===== config.mk =====
export PLATFORM = asap7
export DESIGN_NAME = bubble_boot_sequencer
export DESIGN_NICKNAME = d
export VERILOG_FILES = /design/src/rtl/bubble_boot_sequencer.sv
export SDC_FILE = /design/constraint.sdc
export NUM_CORES = 1
export LEC_CHECK = 0
export BUFFER_PORTS_ARGS = -buffer_cell BUFx2_ASAP7_75t_R
export CAP_MARGIN = 20
export CORE_MARGIN = 1
export CORE_UTILIZATION = 54
export CORNER = WC
export CTS_CLUSTER_SIZE = 10
export DETAILED_ROUTE_END_ITERATION = 8
export GPL_TIMING_DRIVEN = 0
export PLACE_DENSITY_LB_ADDON = 0.05
export RECOVER_POWER = 25
export SETUP_SLACK_MARGIN = 2.0
export SLEW_MARGIN = 20
export SYNTH_ARGS = -nofsm -noshare
export SYNTH_HDL_FRONTEND = slang
export SYNTH_SLANG_ARGS = --single-unit

===== constraint.sdc =====
# times in ps, capacitances in fF
create_clock -name master_clock -period 621 [get_ports master_clock]
set_clock_uncertainty 5 [all_clocks]
set_input_delay 124.2 -clock master_clock [delete_from_list [all_inputs] [get_ports master_clock]]
set_output_delay 124.2 -clock master_clock [all_outputs]
set_load 2 [all_outputs]

===== src/rtl/bubble_boot_sequencer.sv =====
// Power-up / image-load sequencer: debounces power_good, latches the DIP image,
// drives the SPI loader handshake with retries, then warms up and raises READY.
module bubble_boot_sequencer #(
  parameter int unsigned STABLE_CYCLES = 511,
  parameter int unsigned WARMUP_CYCLES = 1023,
  parameter int unsigned LOAD_TIMEOUT  = 65535,
  parameter int unsigned MAX_RETRY     = 2,
  parameter int unsigned CNT_WIDTH     = 24
) (
  input  logic       master_clock,
  input  logic       reset,
  input  logic       power_good,
  input  logic [2:0] image_dip_switch,
  output logic       loader_req,
  input  logic       loader_ack,
  input  logic       loader_done,
  input  logic       loader_error,
  output logic [2:0] image_number,
  output logic       temperature_low,
  output logic       bubble_module_enable,
  output logic       fault,
  output logic [2:0] seq_state
);

  typedef enum logic [2:0] {
    S_OFF       = 3'd0,
    S_STABLE    = 3'd1,
    S_LATCH     = 3'd2,
    S_LOAD_REQ  = 3'd3,
    S_LOAD_WAIT = 3'd4,
    S_WARMUP    = 3'd5,
    S_RUN       = 3'd6,
    S_FAULT     = 3'd7
  } state_t;

  localparam int unsigned RW = (MAX_RETRY < 1) ? 1 : $clog2(MAX_RETRY + 1);

  localparam logic [CNT_WIDTH-1:0] STABLE_LAST = CNT_WIDTH'(STABLE_CYCLES - 1);
  localparam logic [CNT_WIDTH-1:0] WARMUP_LAST = CNT_WIDTH'(WARMUP_CYCLES - 1);
  localparam logic [CNT_WIDTH-1:0] LOAD_LAST   = CNT_WIDTH'(LOAD_TIMEOUT - 1);
  localparam logic [RW-1:0]        RETRY_MAX   = RW'(MAX_RETRY);

  state_t               r_state;
  state_t               w_state_next;
  logic [CNT_WIDTH-1:0] r_cnt;
  logic [CNT_WIDTH-1:0] w_cnt_next;
  logic [CNT_WIDTH-1:0] w_cnt_inc;
  logic [RW-1:0]        r_retry;
  logic [RW-1:0]        w_retry_next;
  logic                 w_fail;

  logic       r_pg_meta;
  logic       r_pg_s;
  logic [2:0] r_image;
  logic       r_req;
  logic       r_temp;
  logic       r_bme;
  logic       r_fault;
  logic [2:0] r_seq;

  always_comb begin
    w_cnt_inc    = (r_cnt == '1) ? r_cnt : r_cnt + CNT_WIDTH'(1);
    w_state_next = r_state;
    w_cnt_next   = r_cnt;
    w_retry_next = r_retry;
    w_fail       = 1'b0;

    if (!r_pg_s) begin
      w_state_next = S_OFF;
      w_cnt_next   = '0;
      w_retry_next = '0;
    end else begin
      case (r_state)
        S_OFF: begin
          w_cnt_next   = '0;
          w_retry_next = '0;
          w_state_next = S_STABLE;
        end
        S_STABLE: begin
          if (r_cnt == STABLE_LAST) begin
            w_state_next = S_LATCH;
            w_cnt_next   = '0;
          end else begin
            w_cnt_next = w_cnt_inc;
          end
        end
        S_LATCH: begin
          w_cnt_next   = '0;
          w_state_next = S_LOAD_REQ;
        end
        S_LOAD_REQ: begin
          w_cnt_next = '0;
          if (loader_ack) w_state_next = S_LOAD_WAIT;
        end
        S_LOAD_WAIT: begin
          w_cnt_next = w_cnt_inc;
          // error beats done; a done arriving on the timeout cycle still counts as success
          if (loader_error) begin
            w_fail = 1'b1;
          end else if (loader_done) begin
            w_state_next = S_WARMUP;
            w_cnt_next   = '0;
          end else if (r_cnt == LOAD_LAST) begin
            w_fail = 1'b1;
          end
          if (w_fail) begin
            w_cnt_next = '0;
            if (r_retry < RETRY_MAX) begin
              w_retry_next = r_retry + RW'(1);
              w_state_next = S_LOAD_REQ;
            end else begin
              w_state_next = S_FAULT;
            end
          end
        end
        S_WARMUP: begin
          if (r_cnt == WARMUP_LAST) begin
            w_state_next = S_RUN;
            w_cnt_next   = '0;
          end else begin
            w_cnt_next = w_cnt_inc;
          end
        end
        S_RUN:   w_cnt_next = '0;
        S_FAULT: w_cnt_next = '0;
        default: w_state_next = S_OFF;
      endcase
    end
  end

  // Outputs are registered from the next state so they line up with r_state.
  always_ff @(posedge master_clock or posedge reset) begin
    if (reset) begin
      r_pg_meta <= 1'b0;
      r_pg_s    <= 1'b0;
      r_state   <= S_OFF;
      r_cnt     <= '0;
      r_retry   <= '0;
      r_image   <= '0;
      r_req     <= 1'b0;
      r_temp    <= 1'b0;
      r_bme     <= 1'b1;
      r_fault   <= 1'b0;
      r_seq     <= '0;
    end else begin
      r_pg_meta <= power_good;
      r_pg_s    <= r_pg_meta;
      r_state   <= w_state_next;
      r_cnt     <= w_cnt_next;
      r_retry   <= w_retry_next;
      if (w_state_next == S_LATCH) r_image <= ~image_dip_switch;
      r_req     <= (w_state_next == S_LOAD_REQ);
      r_temp    <= (w_state_next == S_RUN);
      r_bme     <= (w_state_next != S_RUN);
      r_fault   <= (w_state_next == S_FAULT);
      r_seq     <= w_state_next;
    end
  end

  assign loader_req           = r_req;
  assign image_number         = r_image;
  assign temperature_low      = r_temp;
  assign bubble_module_enable = r_bme;
  assign fault                = r_fault;
  assign seq_state            = r_seq;

endmodule


==> results of run 1 <==
==> metrics by stage <==
| stage | cells | utilization (%) | area, µm² | hold slack [ps] | setup TNS (ps) |
|---|---|---|---|---|---|
| 2_1_floorplan | 250 | - | 32.6 | 62.2 | 0 |
| 3_5_place_dp | 324 | 65.5 | 35.9 | 63.2 | -16.7 |
| 5_1_grt | 344 | 68.2 | 37.3 | 29.4 | 0 |
| 3_3_place_gp | 322 | 64.9 | 35.5 | 62.7 | -17.1 |
| 6_report | 344 | 68.2 | 37.3 | 35.0 | 0 |
| 4_1_cts | 344 | 68.6 | 37.5 | 32.4 | 0 |
==> worst max path at each step <==
| stage | startpoint | to |
|---|---|---|
| 4_1_cts | r_cnt[7]$_DFF_PP0_ | r_cnt[22]$_DFF_PP0_ |
| 3_5_place_dp | r_cnt[2]$_DFF_PP0_ | r_cnt[22]$_DFF_PP0_ |
| 5_1_grt | r_cnt[7]$_DFF_PP0_ | r_cnt[22]$_DFF_PP0_ |
| 6_report | r_cnt[1]$_DFF_PP0_ | r_cnt[22]$_DFF_PP0_ |
| 3_3_place_gp | r_cnt[2]$_DFF_PP0_ | r_cnt[22]$_DFF_PP0_ |
| 2_1_floorplan | r_cnt[2]$_DFF_PP0_ | r_cnt[22]$_DFF_PP0_ |
==> registers in the layout, indices dropped and copies added, names as in the netlist <==
register and count:
r_cnt 24, image_number 3, seq_state 3, r_retry 2, bubble_module_enable 1, fault 1, loader_req 1, r_pg_meta 1
r_pg_s 1, temperature_low 1
==> layout by cell type (no fill, tap or decap) <==
cell type / count
AND2x2: 14
XOR2x2: 7
OA211x2: 5
INVx1: 22
OA31x2: 1
BUFx8: 1
AND3x1: 15
OA21x2: 7
OA22x2: 1
TIEHIx1: 38
DFFASRHQNx1: 38
NOR3x1: 2
AND2x4: 1
XNOR2x2: 2
AO21x1: 6
BUFx10: 1
NOR2x1: 11
AND4x1: 2
OAI22x1: 1
OAI21x1: 9
AOI21x1: 3
NAND2x1: 13
OR2x2: 12
OR4x1: 8
AO31x2: 1
NAND3x1: 1
AO32x1: 1
OR3x1: 13
AO221x1: 1
OR5x1: 4
BUFx2: 48
AO211x2: 1
==> metal layers <==
metal / GRT usage (%) / up-vias / share of wire (%)
M1: - / 833 / -
M2: 17.4 / 1170 / 39
M3: 14.9 / 116 / 50
M4: 1.98 / 19 / 7.3
M5: 3.17 / 0 / 4.2
M6: 0 / 0 / 0
M7: 0 / - / 0
==> report_power, final <==
group,leakage [nW],internal (mW),switching (mW)
Sequential,75.3,0.0337,0.000208
Clock,13.2,0.0171,0.0176
Combinational,317,0.00271,0.00542
Total,405,0.0535,0.0232
==> final cells by class <==
type                       count  area share [%]
buffer                        10            1.95
clock buffer                   8            2.19
timing repair buffer          32            6.25
multi-input combinational    142            39.8
sequential                    38            38.6
tap                           54            4.22
inverter                      22            2.58
tie                           38            4.45
==> logic make-up (layout without fill, tap and decap cells) <==
logic type	after synthesis	count (layout)
compound gates	37	37
xor+xnor	9	9
buf+inv	32	72
flops	38	38
other cells	1	38
simple gates	96	96
==> worst reg2reg max path, stage by stage, from the launching register on <==
cell         delay [ps]
DFFASRHQNx1         106
OR4x1                91
OR4x1                73
OR5x1                89
OR2x2                54
OR4x1                75
XOR2x2               59
AND2x4               27
==> flow_summary.json, run 1 <==
{
  "hold_viol_final": 0,
  "clk_latency_ps": 79,
  "yosys.area_share.simple_pct": 28.8,
  "setup_viol": 0,
  "finalCritPeriodShare_pct": 96.8,
  "diodes": 0,
  "m2_length_um": 201,
  "synth_xor_area_share_pct": 4.66,
  "ys_ff_latch": 38,
  "max_freq_mhz": 1660,
  "htreeDepth": 2,
  "critPathCaptureType": "flip-flop",
  "syn-cell-area_um2": 31.0,
  "cp_num_cells": 7,
  "cts_hold_buf": 0,
  "slowest_stage": "DFFASRHQNx1",
  "clock-root-buffer": "BUFx2",
  "grt_util_all_layers_pct": 7.64,
  "cts_resized": 0,
  "dp_hpwl_um": 385,
  "grt_pass1_vias": 2041,
  "ant_nets": 0,
  "setup_slack_ps": 19.8,
  "synthCells": 213,
  "holdPathStages": 1,
  "cts_inserted_buffers": 5,
  "drv_slew": 0,
  "grt_max_degree": 16,
  "holdPathEnd": "r_pg_meta$_DFF_PP0_",
  "leakage_nw": 405,
  "cp_max_fo": 6,
  "rows": 27,
  "rr_worst_depth": 7,
  "worstMarginPinSlew_ps": 133,
  "ir_worst_vdd_mv": 0.848,
  "place_ws_ps": -16.7,
  "fill_cells": 299,
  "ios": 19,
  "clk_path_buf_depth": 2,
  "grt_pass1_wl_um": 885,
  "netlist_top_cells_count": "DFFASRHQNx1, INVx1, AND3x1",
  "drtPass1Iterations": 4,
  "synth.largest_area_cell": "DFFASRHQNx1",
  "place_congestion": 0.561,
  "drt_wl_total_um": 519,
  "cts_tree": "built",
  "synth_comb_area_leader": "simple AND/OR/NAND/NOR gates",
  "min_from": "power_good",
  "dieArea_um2": 91.7,
  "gr-total-overflow": 0,
  "critPathRequiredTime_ps": 670,
  "dieWidth_um": 9.57,
  "clk_pin_slew_ps": 48,
  "cap_viol_max_count": 0,
  "fin_crit_ps": 601,
  "seq_area_um2": 14.4,
  "drcViolationCount": 0,
  "yosysMostFrequentCell": "DFFASRHQNx1",
  "vias": 2138,
  "critPathBufInv": 0,
  "nets": 298,
  "core_um2": 54.7,
  "port_buffers": 18,
  "yosysUniqueCellTypes": 30,
  "drive_gt1_share_pct": 35.2,
  "vias_per_cell": 6.22,
  "route.m3.wl_um": 257,
  "cts_setup_buffers": 12,
  "fp.dieH_um": 9.57,
  "worstReg2RegEnd": "r_cnt[22]$_DFF_PP0_",
  "ys_warn_count": 1,
  "crit_family": "simple AND/OR/NAND/NOR gates",
  "cp_common_cell": "OR4x1",
  "initial_core_util_pct": 56.6,
  "ys_top_cells_by_area": "DFFASRHQNx1, AND3x1, AND2x2",
  "cp_cell_sequence": "OR4x1 -> OR4x1 -> OR5x1 -> OR2x2 -> OR4x1 -> XOR2x2 -> AND2x4",
  "critPathKind": "flip-flop to flip-flop",
  "netlist.area_leader.share_pct": 46.5,
  "cp-start-kind": "flip-flop",
  "rr_startpoint": "r_cnt[1]$_DFF_PP0_",
  "ys.flop_type": "DFFASRHQNx1",
  "m4_length_um": 38,
  "outcome": "complete, no violations",
  "avgSynthCellArea_um2": 0.145,
  "cp.arrival_ps": 650,
  "slew_headroom_pct": 58.5,
  "drtIter0Drc": 35,
  "multi_input_area_um2": 14.8,
  "synth-seq-area-share_pct": 46.5,
  "cellPowerDensity_nw_per_um2": 2070,
  "areaGrowthSynthToFinish_pct": 20.5,
  "slowest_delay_ps": 106,
  "rsz0062_at_grt": "false",
  "async_reset_ff_share_pct": 100,
  "rrSetupSlack_ps": 20,
  "routedWlPerCell_um": 1.51,
  "hold_path.class": "input pin to flip-flop",
  "synth-compound-area-share_pct": 14.4,
  "power.total_uw": 77.2,
  "yosys.area_share.adder_pct": 0,
  "clock_sinks": 38
}
(Power assumes the default switching activity.)
==> run 2, diff against run 1 <==
PLACE_DENSITY = 0.78   (was unset)
PLACE_DENSITY_LB_ADDON = unset   (was 0.05)
==> run 2 against run 1 <==
Compared with the run above:
- cell area unchanged
- sequential share of layout area unchanged
- fmax down 0.38%
- highest routed layer unchanged
==> flow_summary.json, run 2 (synthesized netlist as in run 1, its figures left out) <==
{
  "dp_hpwl_um": 390,
  "diodes": 0,
  "drt_wl_total_um": 511,
  "areaGrowthSynthToFinish_pct": 20.5,
  "rsz0062_at_grt": "false",
  "cts_tree": "built",
  "multi_input_area_um2": 14.8,
  "drtPass1Iterations": 3,
  "ant_nets": 0,
  "m2_length_um": 188,
  "place_congestion": 0.569,
  "cp-start-kind": "flip-flop",
  "outcome": "complete, no violations",
  "grt_pass1_wl_um": 877,
  "max_freq_mhz": 1660,
  "fill_cells": 292,
  "hold_path.class": "input pin to flip-flop",
  "clk_path_buf_depth": 2,
  "clock-root-buffer": "BUFx2",
  "clock_sinks": 38,
  "fin_crit_ps": 603,
  "drtIter0Drc": 65,
  "grt_util_all_layers_pct": 7.59,
  "drcViolationCount": 0,
  "grt_pass1_vias": 2029,
  "rows": 27,
  "grt_max_degree": 18,
  "cellPowerDensity_nw_per_um2": 1960,
  "cts_resized": 0,
  "cp.arrival_ps": 651,
  "critPathCaptureType": "flip-flop",
  "critPathRequiredTime_ps": 668,
  "m4_length_um": 34,
  "power.total_uw": 73.3,
  "drv_slew": 0,
  "hold_viol_final": 0,
  "drive_gt1_share_pct": 35.2,
  "top_register": "r_cnt",
  "initial_core_util_pct": 56.6,
  "ios": 19,
  "routedWlPerCell_um": 1.49,
  "gr-total-overflow": 0,
  "ir_worst_vdd_mv": 0.986,
  "vias_per_cell": 6.10,
  "cap_viol_max_count": 0,
  "dpl_cell_area_um2": 35.9,
  "finalCritPeriodShare_pct": 97.2,
  "cp_max_fo": 5,
  "fp.dieH_um": 9.57,
  "dieArea_um2": 91.7,
  "worstMarginPinSlew_ps": 150,
  "cts_hold_buf": 0,
  "cts_inserted_buffers": 5,
  "port_buffers": 18,
  "vias": 2100,
  "slew_headroom_pct": 53.1,
  "setup_viol": 0,
  "htreeDepth": 2,
  "nets": 298,
  "critPathKind": "flip-flop to flip-flop",
  "largest_reg_flops": 24,
  "clk_latency_ps": 79,
  "dieWidth_um": 9.57,
  "mostFrequentLayoutCell": "BUFx2",
  "seq_area_um2": 14.4,
  "stdcell_area_um2": 37.3,
  "route.m3.wl_um": 275,
  "clk_pin_slew_ps": 56,
  "core_um2": 54.7,
  "layout_common_cells": "BUFx2, DFFASRHQNx1, TIEHIx1, INVx1, AND3x1",
  "leakage_nw": 405
}
-- run 2: changes by cell type in the layout (fill, tap and decap cells not counted) --
cell,change
INVx3,+2
BUFx2,-2
-- run 2: metal layers --
layer / track usage, % / up-vias / part of all wire, %
M1: - / 833 / -
M2: 15.9 / 1170 / 37
M3: 16.4 / 84 / 54
M4: 2.16 / 13 / 6.7
M5: 2.40 / 0 / 2.3
M6: 0 / 0 / 0
M7: 0 / - / 0
-- run 2: final cells by class --
| class | count | share of cell area, % |
|---|---|---|
| clock inverter | 2 | 0.391 |
| inverter | 22 | 2.58 |
| clock buffer | 6 | 1.45 |
| multi-input combinational | 142 | 39.8 |
| tap | 54 | 4.22 |
| sequential | 38 | 38.6 |
| timing repair buffer | 32 | 6.60 |
| tie | 38 | 4.45 |
| buffer | 10 | 1.95 |
-- run 2: timing repair --
item / in CTS / in global routing
endpoints found under the hold margin: 0 / 0
endpoints found under the setup margin: 1 / 0
setup buffers: 12 / 0
-- run 2: worst max-delay path: stages, from the launching register on --
cell and delay [ps]:
DFFASRHQNx1 111, OR4x1 88, OR4x1 68, OR5x1 88
OR2x2 54, OR4x1 75, XOR2x2 60, AND2x4 27
-- run 2: final timing paths --
kind / startpoint / endpoint / slack (ps) / depth (start not counted)
hold reg to reg: r_pg_meta$_DFF_PP0_ / r_pg_s$_DFF_PP0_ / 64 / 1
setup reg to reg: r_cnt[7]$_DFF_PP0_ / r_cnt[22]$_DFF_PP0_ / 18 / 7
max in group asynchronous: reset / bubble_module_enable$_DFF_PP1_ / 340 / 4
hold / removal: power_good / r_pg_meta$_DFF_PP0_ / 30 / 1
setup / recovery: r_cnt[7]$_DFF_PP0_ / r_cnt[22]$_DFF_PP0_ / 18 / 7
min in group asynchronous: reset / r_cnt[6]$_DFF_PP0_ / 65 / 2
-- run 2: stage by stage --
stage,utilization (%),setup WS (ps),setup TNS [ps],cells,hold WS [ps]
final,68.2,17.5,0,344,30.0
after global routing,68.2,8.73,0,344,21.9
after CTS,68.4,19.6,0,344,28.5
after detailed placement,65.5,-17.8,-17.8,324,65.2
after global placement,64.9,-13.7,-13.7,322,65.9
after floorplan,-,7.36,0,250,62.2
-- run 2: power breakdown --
part | internal (mW) | switching (mW)
clock network | 0.0118 | 0.0188
registers | 0.0337 | 0.000199
logic | 0.00292 | 0.00547
==> run 3, diff against run 2 <==
CORE_ASPECT_RATIO = 0.6   (was unset)
MAX_ROUTING_LAYER = M5   (was unset)
==> run 3 against run 2 <==
Compared with the run above:
- sequential power about the same
- highest routed layer unchanged
- combinational power grew 2%
- largest power group unchanged
- worst setup slack gained 5.8 ps
- largest cell class unchanged
- critical endpoint unchanged
==> flow_summary.json, run 3 (synthesized netlist as in run 1, its figures left out) <==
{
  "holdPathStages": 1,
  "hold_viol_final": 0,
  "finalCritPeriodShare_pct": 96.3,
  "m4_length_um": 49,
  "setup_viol": 0,
  "nets": 298,
  "dieWidth_um": 11.8,
  "drcViolationCount": 0,
  "fin_crit_ps": 598,
  "slowest_delay_ps": 104,
  "leakage_nw": 402,
  "holdPathEnd": "r_pg_meta$_DFF_PP0_",
  "cts_tree": "built",
  "critPathKind": "flip-flop to flip-flop",
  "clock-root-buffer": "BUFx2",
  "worstMarginPinSlew_ps": 161,
  "gr-total-overflow": 0,
  "ir_worst_vdd_mv": 1.08,
  "cp_common_cell": "OR4x1",
  "cp.arrival_ps": 648,
  "grt_util_all_layers_pct": 10.2,
  "dpl_cell_area_um2": 35.5,
  "areaGrowthSynthToFinish_pct": 18.8,
  "htreeDepth": 2,
  "rrSetupSlack_ps": 23,
  "routedWlPerCell_um": 1.70,
  "core_um2": 55.1,
  "rows": 21,
  "place_ws_ps": -17.6,
  "critPathRequiredTime_ps": 672,
  "largest_reg_flops": 24,
  "drt_wl_total_um": 563,
  "hold_path.class": "input pin to flip-flop",
  "cp_cell_sequence": "OR4x1 -> OR4x1 -> OR5x1 -> OR2x2 -> OR4x1 -> XOR2x2 -> AND2x4",
  "cts_inserted_buffers": 5,
  "m2_length_um": 245,
  "drtIter0Drc": 49,
  "ios": 19,
  "power.total_uw": 68.7,
  "critPathCaptureType": "flip-flop",
  "diodes": 0,
  "vias": 2203,
  "fp.dieH_um": 7.87,
  "dieArea_um2": 92.7,
  "cts_resized": 0,
  "worstReg2RegEnd": "r_cnt[22]$_DFF_PP0_",
  "initial_core_util_pct": 56.2,
  "clock_sinks": 38,
  "cellPowerDensity_nw_per_um2": 1870,
  "critPathBufInv": 0,
  "dp_hpwl_um": 429,
  "place_congestion": 0.597,
  "rr_startpoint": "r_cnt[3]$_DFF_PP0_",
  "vias_per_cell": 6.66,
  "route.m3.wl_um": 253,
  "clk_latency_ps": 78,
  "setup_slack_ps": 23.3,
  "cp_num_cells": 7,
  "top_register": "r_cnt",
  "layout_common_cells": "BUFx2, DFFASRHQNx1, TIEHIx1, INVx1, AND3x1",
  "min_from": "power_good",
  "rsz0062_at_grt": "false",
  "drive_gt1_share_pct": 34.9,
  "cap_viol_max_count": 0,
  "slowest_stage": "DFFASRHQNx1",
  "grt_pass1_wl_um": 906,
  "outcome": "complete, no violations",
  "grt_pass1_vias": 1940,
  "rr_worst_depth": 7,
  "fin_util_pct": 66.8,
  "max_freq_mhz": 1670,
  "drtPass1Iterations": 3,
  "drv_slew": 0,
  "port_buffers": 18,
  "grt_max_degree": 15,
  "mostFrequentLayoutCell": "BUFx2",
  "ant_nets": 0,
  "cp_max_fo": 6,
  "clk_pin_slew_ps": 48,
  "stdcell_area_um2": 36.8,
  "crit_family": "simple AND/OR/NAND/NOR gates",
  "clk_path_buf_depth": 2,
  "slew_headroom_pct": 49.8,
  "cp-start-kind": "flip-flop"
}
[run 3: changes by cell type in the layout (fill, tap and decap cells not counted)]
cell / before / now
BUFx8: 1 / 0
BUFx2: 46 / 48
INVx3: 2 / 0
[run 3: repair_timing]
item | 4_1_cts | 5_1_grt
hold buffers | 0 | 0
setup buffers | 12 | 0
endpoints found under the setup margin | 1 | 0
[run 3: worst max-delay path by stage]
stage                       start             endpoint
2_1_floorplan  r_cnt[2]$_DFF_PP0_  r_cnt[22]$_DFF_PP0_
4_1_cts        r_cnt[7]$_DFF_PP0_  r_cnt[22]$_DFF_PP0_
3_3_place_gp   r_cnt[2]$_DFF_PP0_  r_cnt[22]$_DFF_PP0_
5_1_grt        r_cnt[7]$_DFF_PP0_  r_cnt[22]$_DFF_PP0_
6_report       r_cnt[3]$_DFF_PP0_  r_cnt[22]$_DFF_PP0_
3_5_place_dp   r_cnt[2]$_DFF_PP0_  r_cnt[22]$_DFF_PP0_
[run 3: report_power, final]
part | leakage, nW | switching, mW | internal, mW
Combinational | 320 | 0.00564 | 0.00293
Sequential | 75.3 | 0.000225 | 0.0337
Clock | 6.60 | 0.0169 | 0.00888
[run 3: final cells by class]
class / count / area [µm²]
multi-input combinational: 142 / 14.8
tap: 42 / 1.22
fill: 303 / 18.3
sequential: 38 / 14.4
timing repair buffer: 32 / 2.46
tie: 38 / 1.66
inverter: 22 / 0.962
buffer: 10 / 0.729
clock buffer: 7 / 0.510
[run 3: metal layers]
| metal | up-vias | GRT usage [%] | part of all wire, % |
|---|---|---|---|
| M2 | 1220 | 20.3 | 44 |
| M5 | 0 | 2.06 | 2.5 |
| M7 | - | - | 0 |
| M4 | 21 | 2.06 | 8.7 |
| M1 | 832 | - | - |
| M6 | 0 | - | 0 |
| M3 | 130 | 14.1 | 45 |
[run 3: stage by stage]
step                hold slack, ps  TNS (ps)  std cells
finish                        36.1         0        331
global route                  29.6         0        331
CTS                           35.2         0        331
detailed placement            65.8     -17.6        312
global placement              62.9     -16.4        310
floorplan                     62.2         0        250
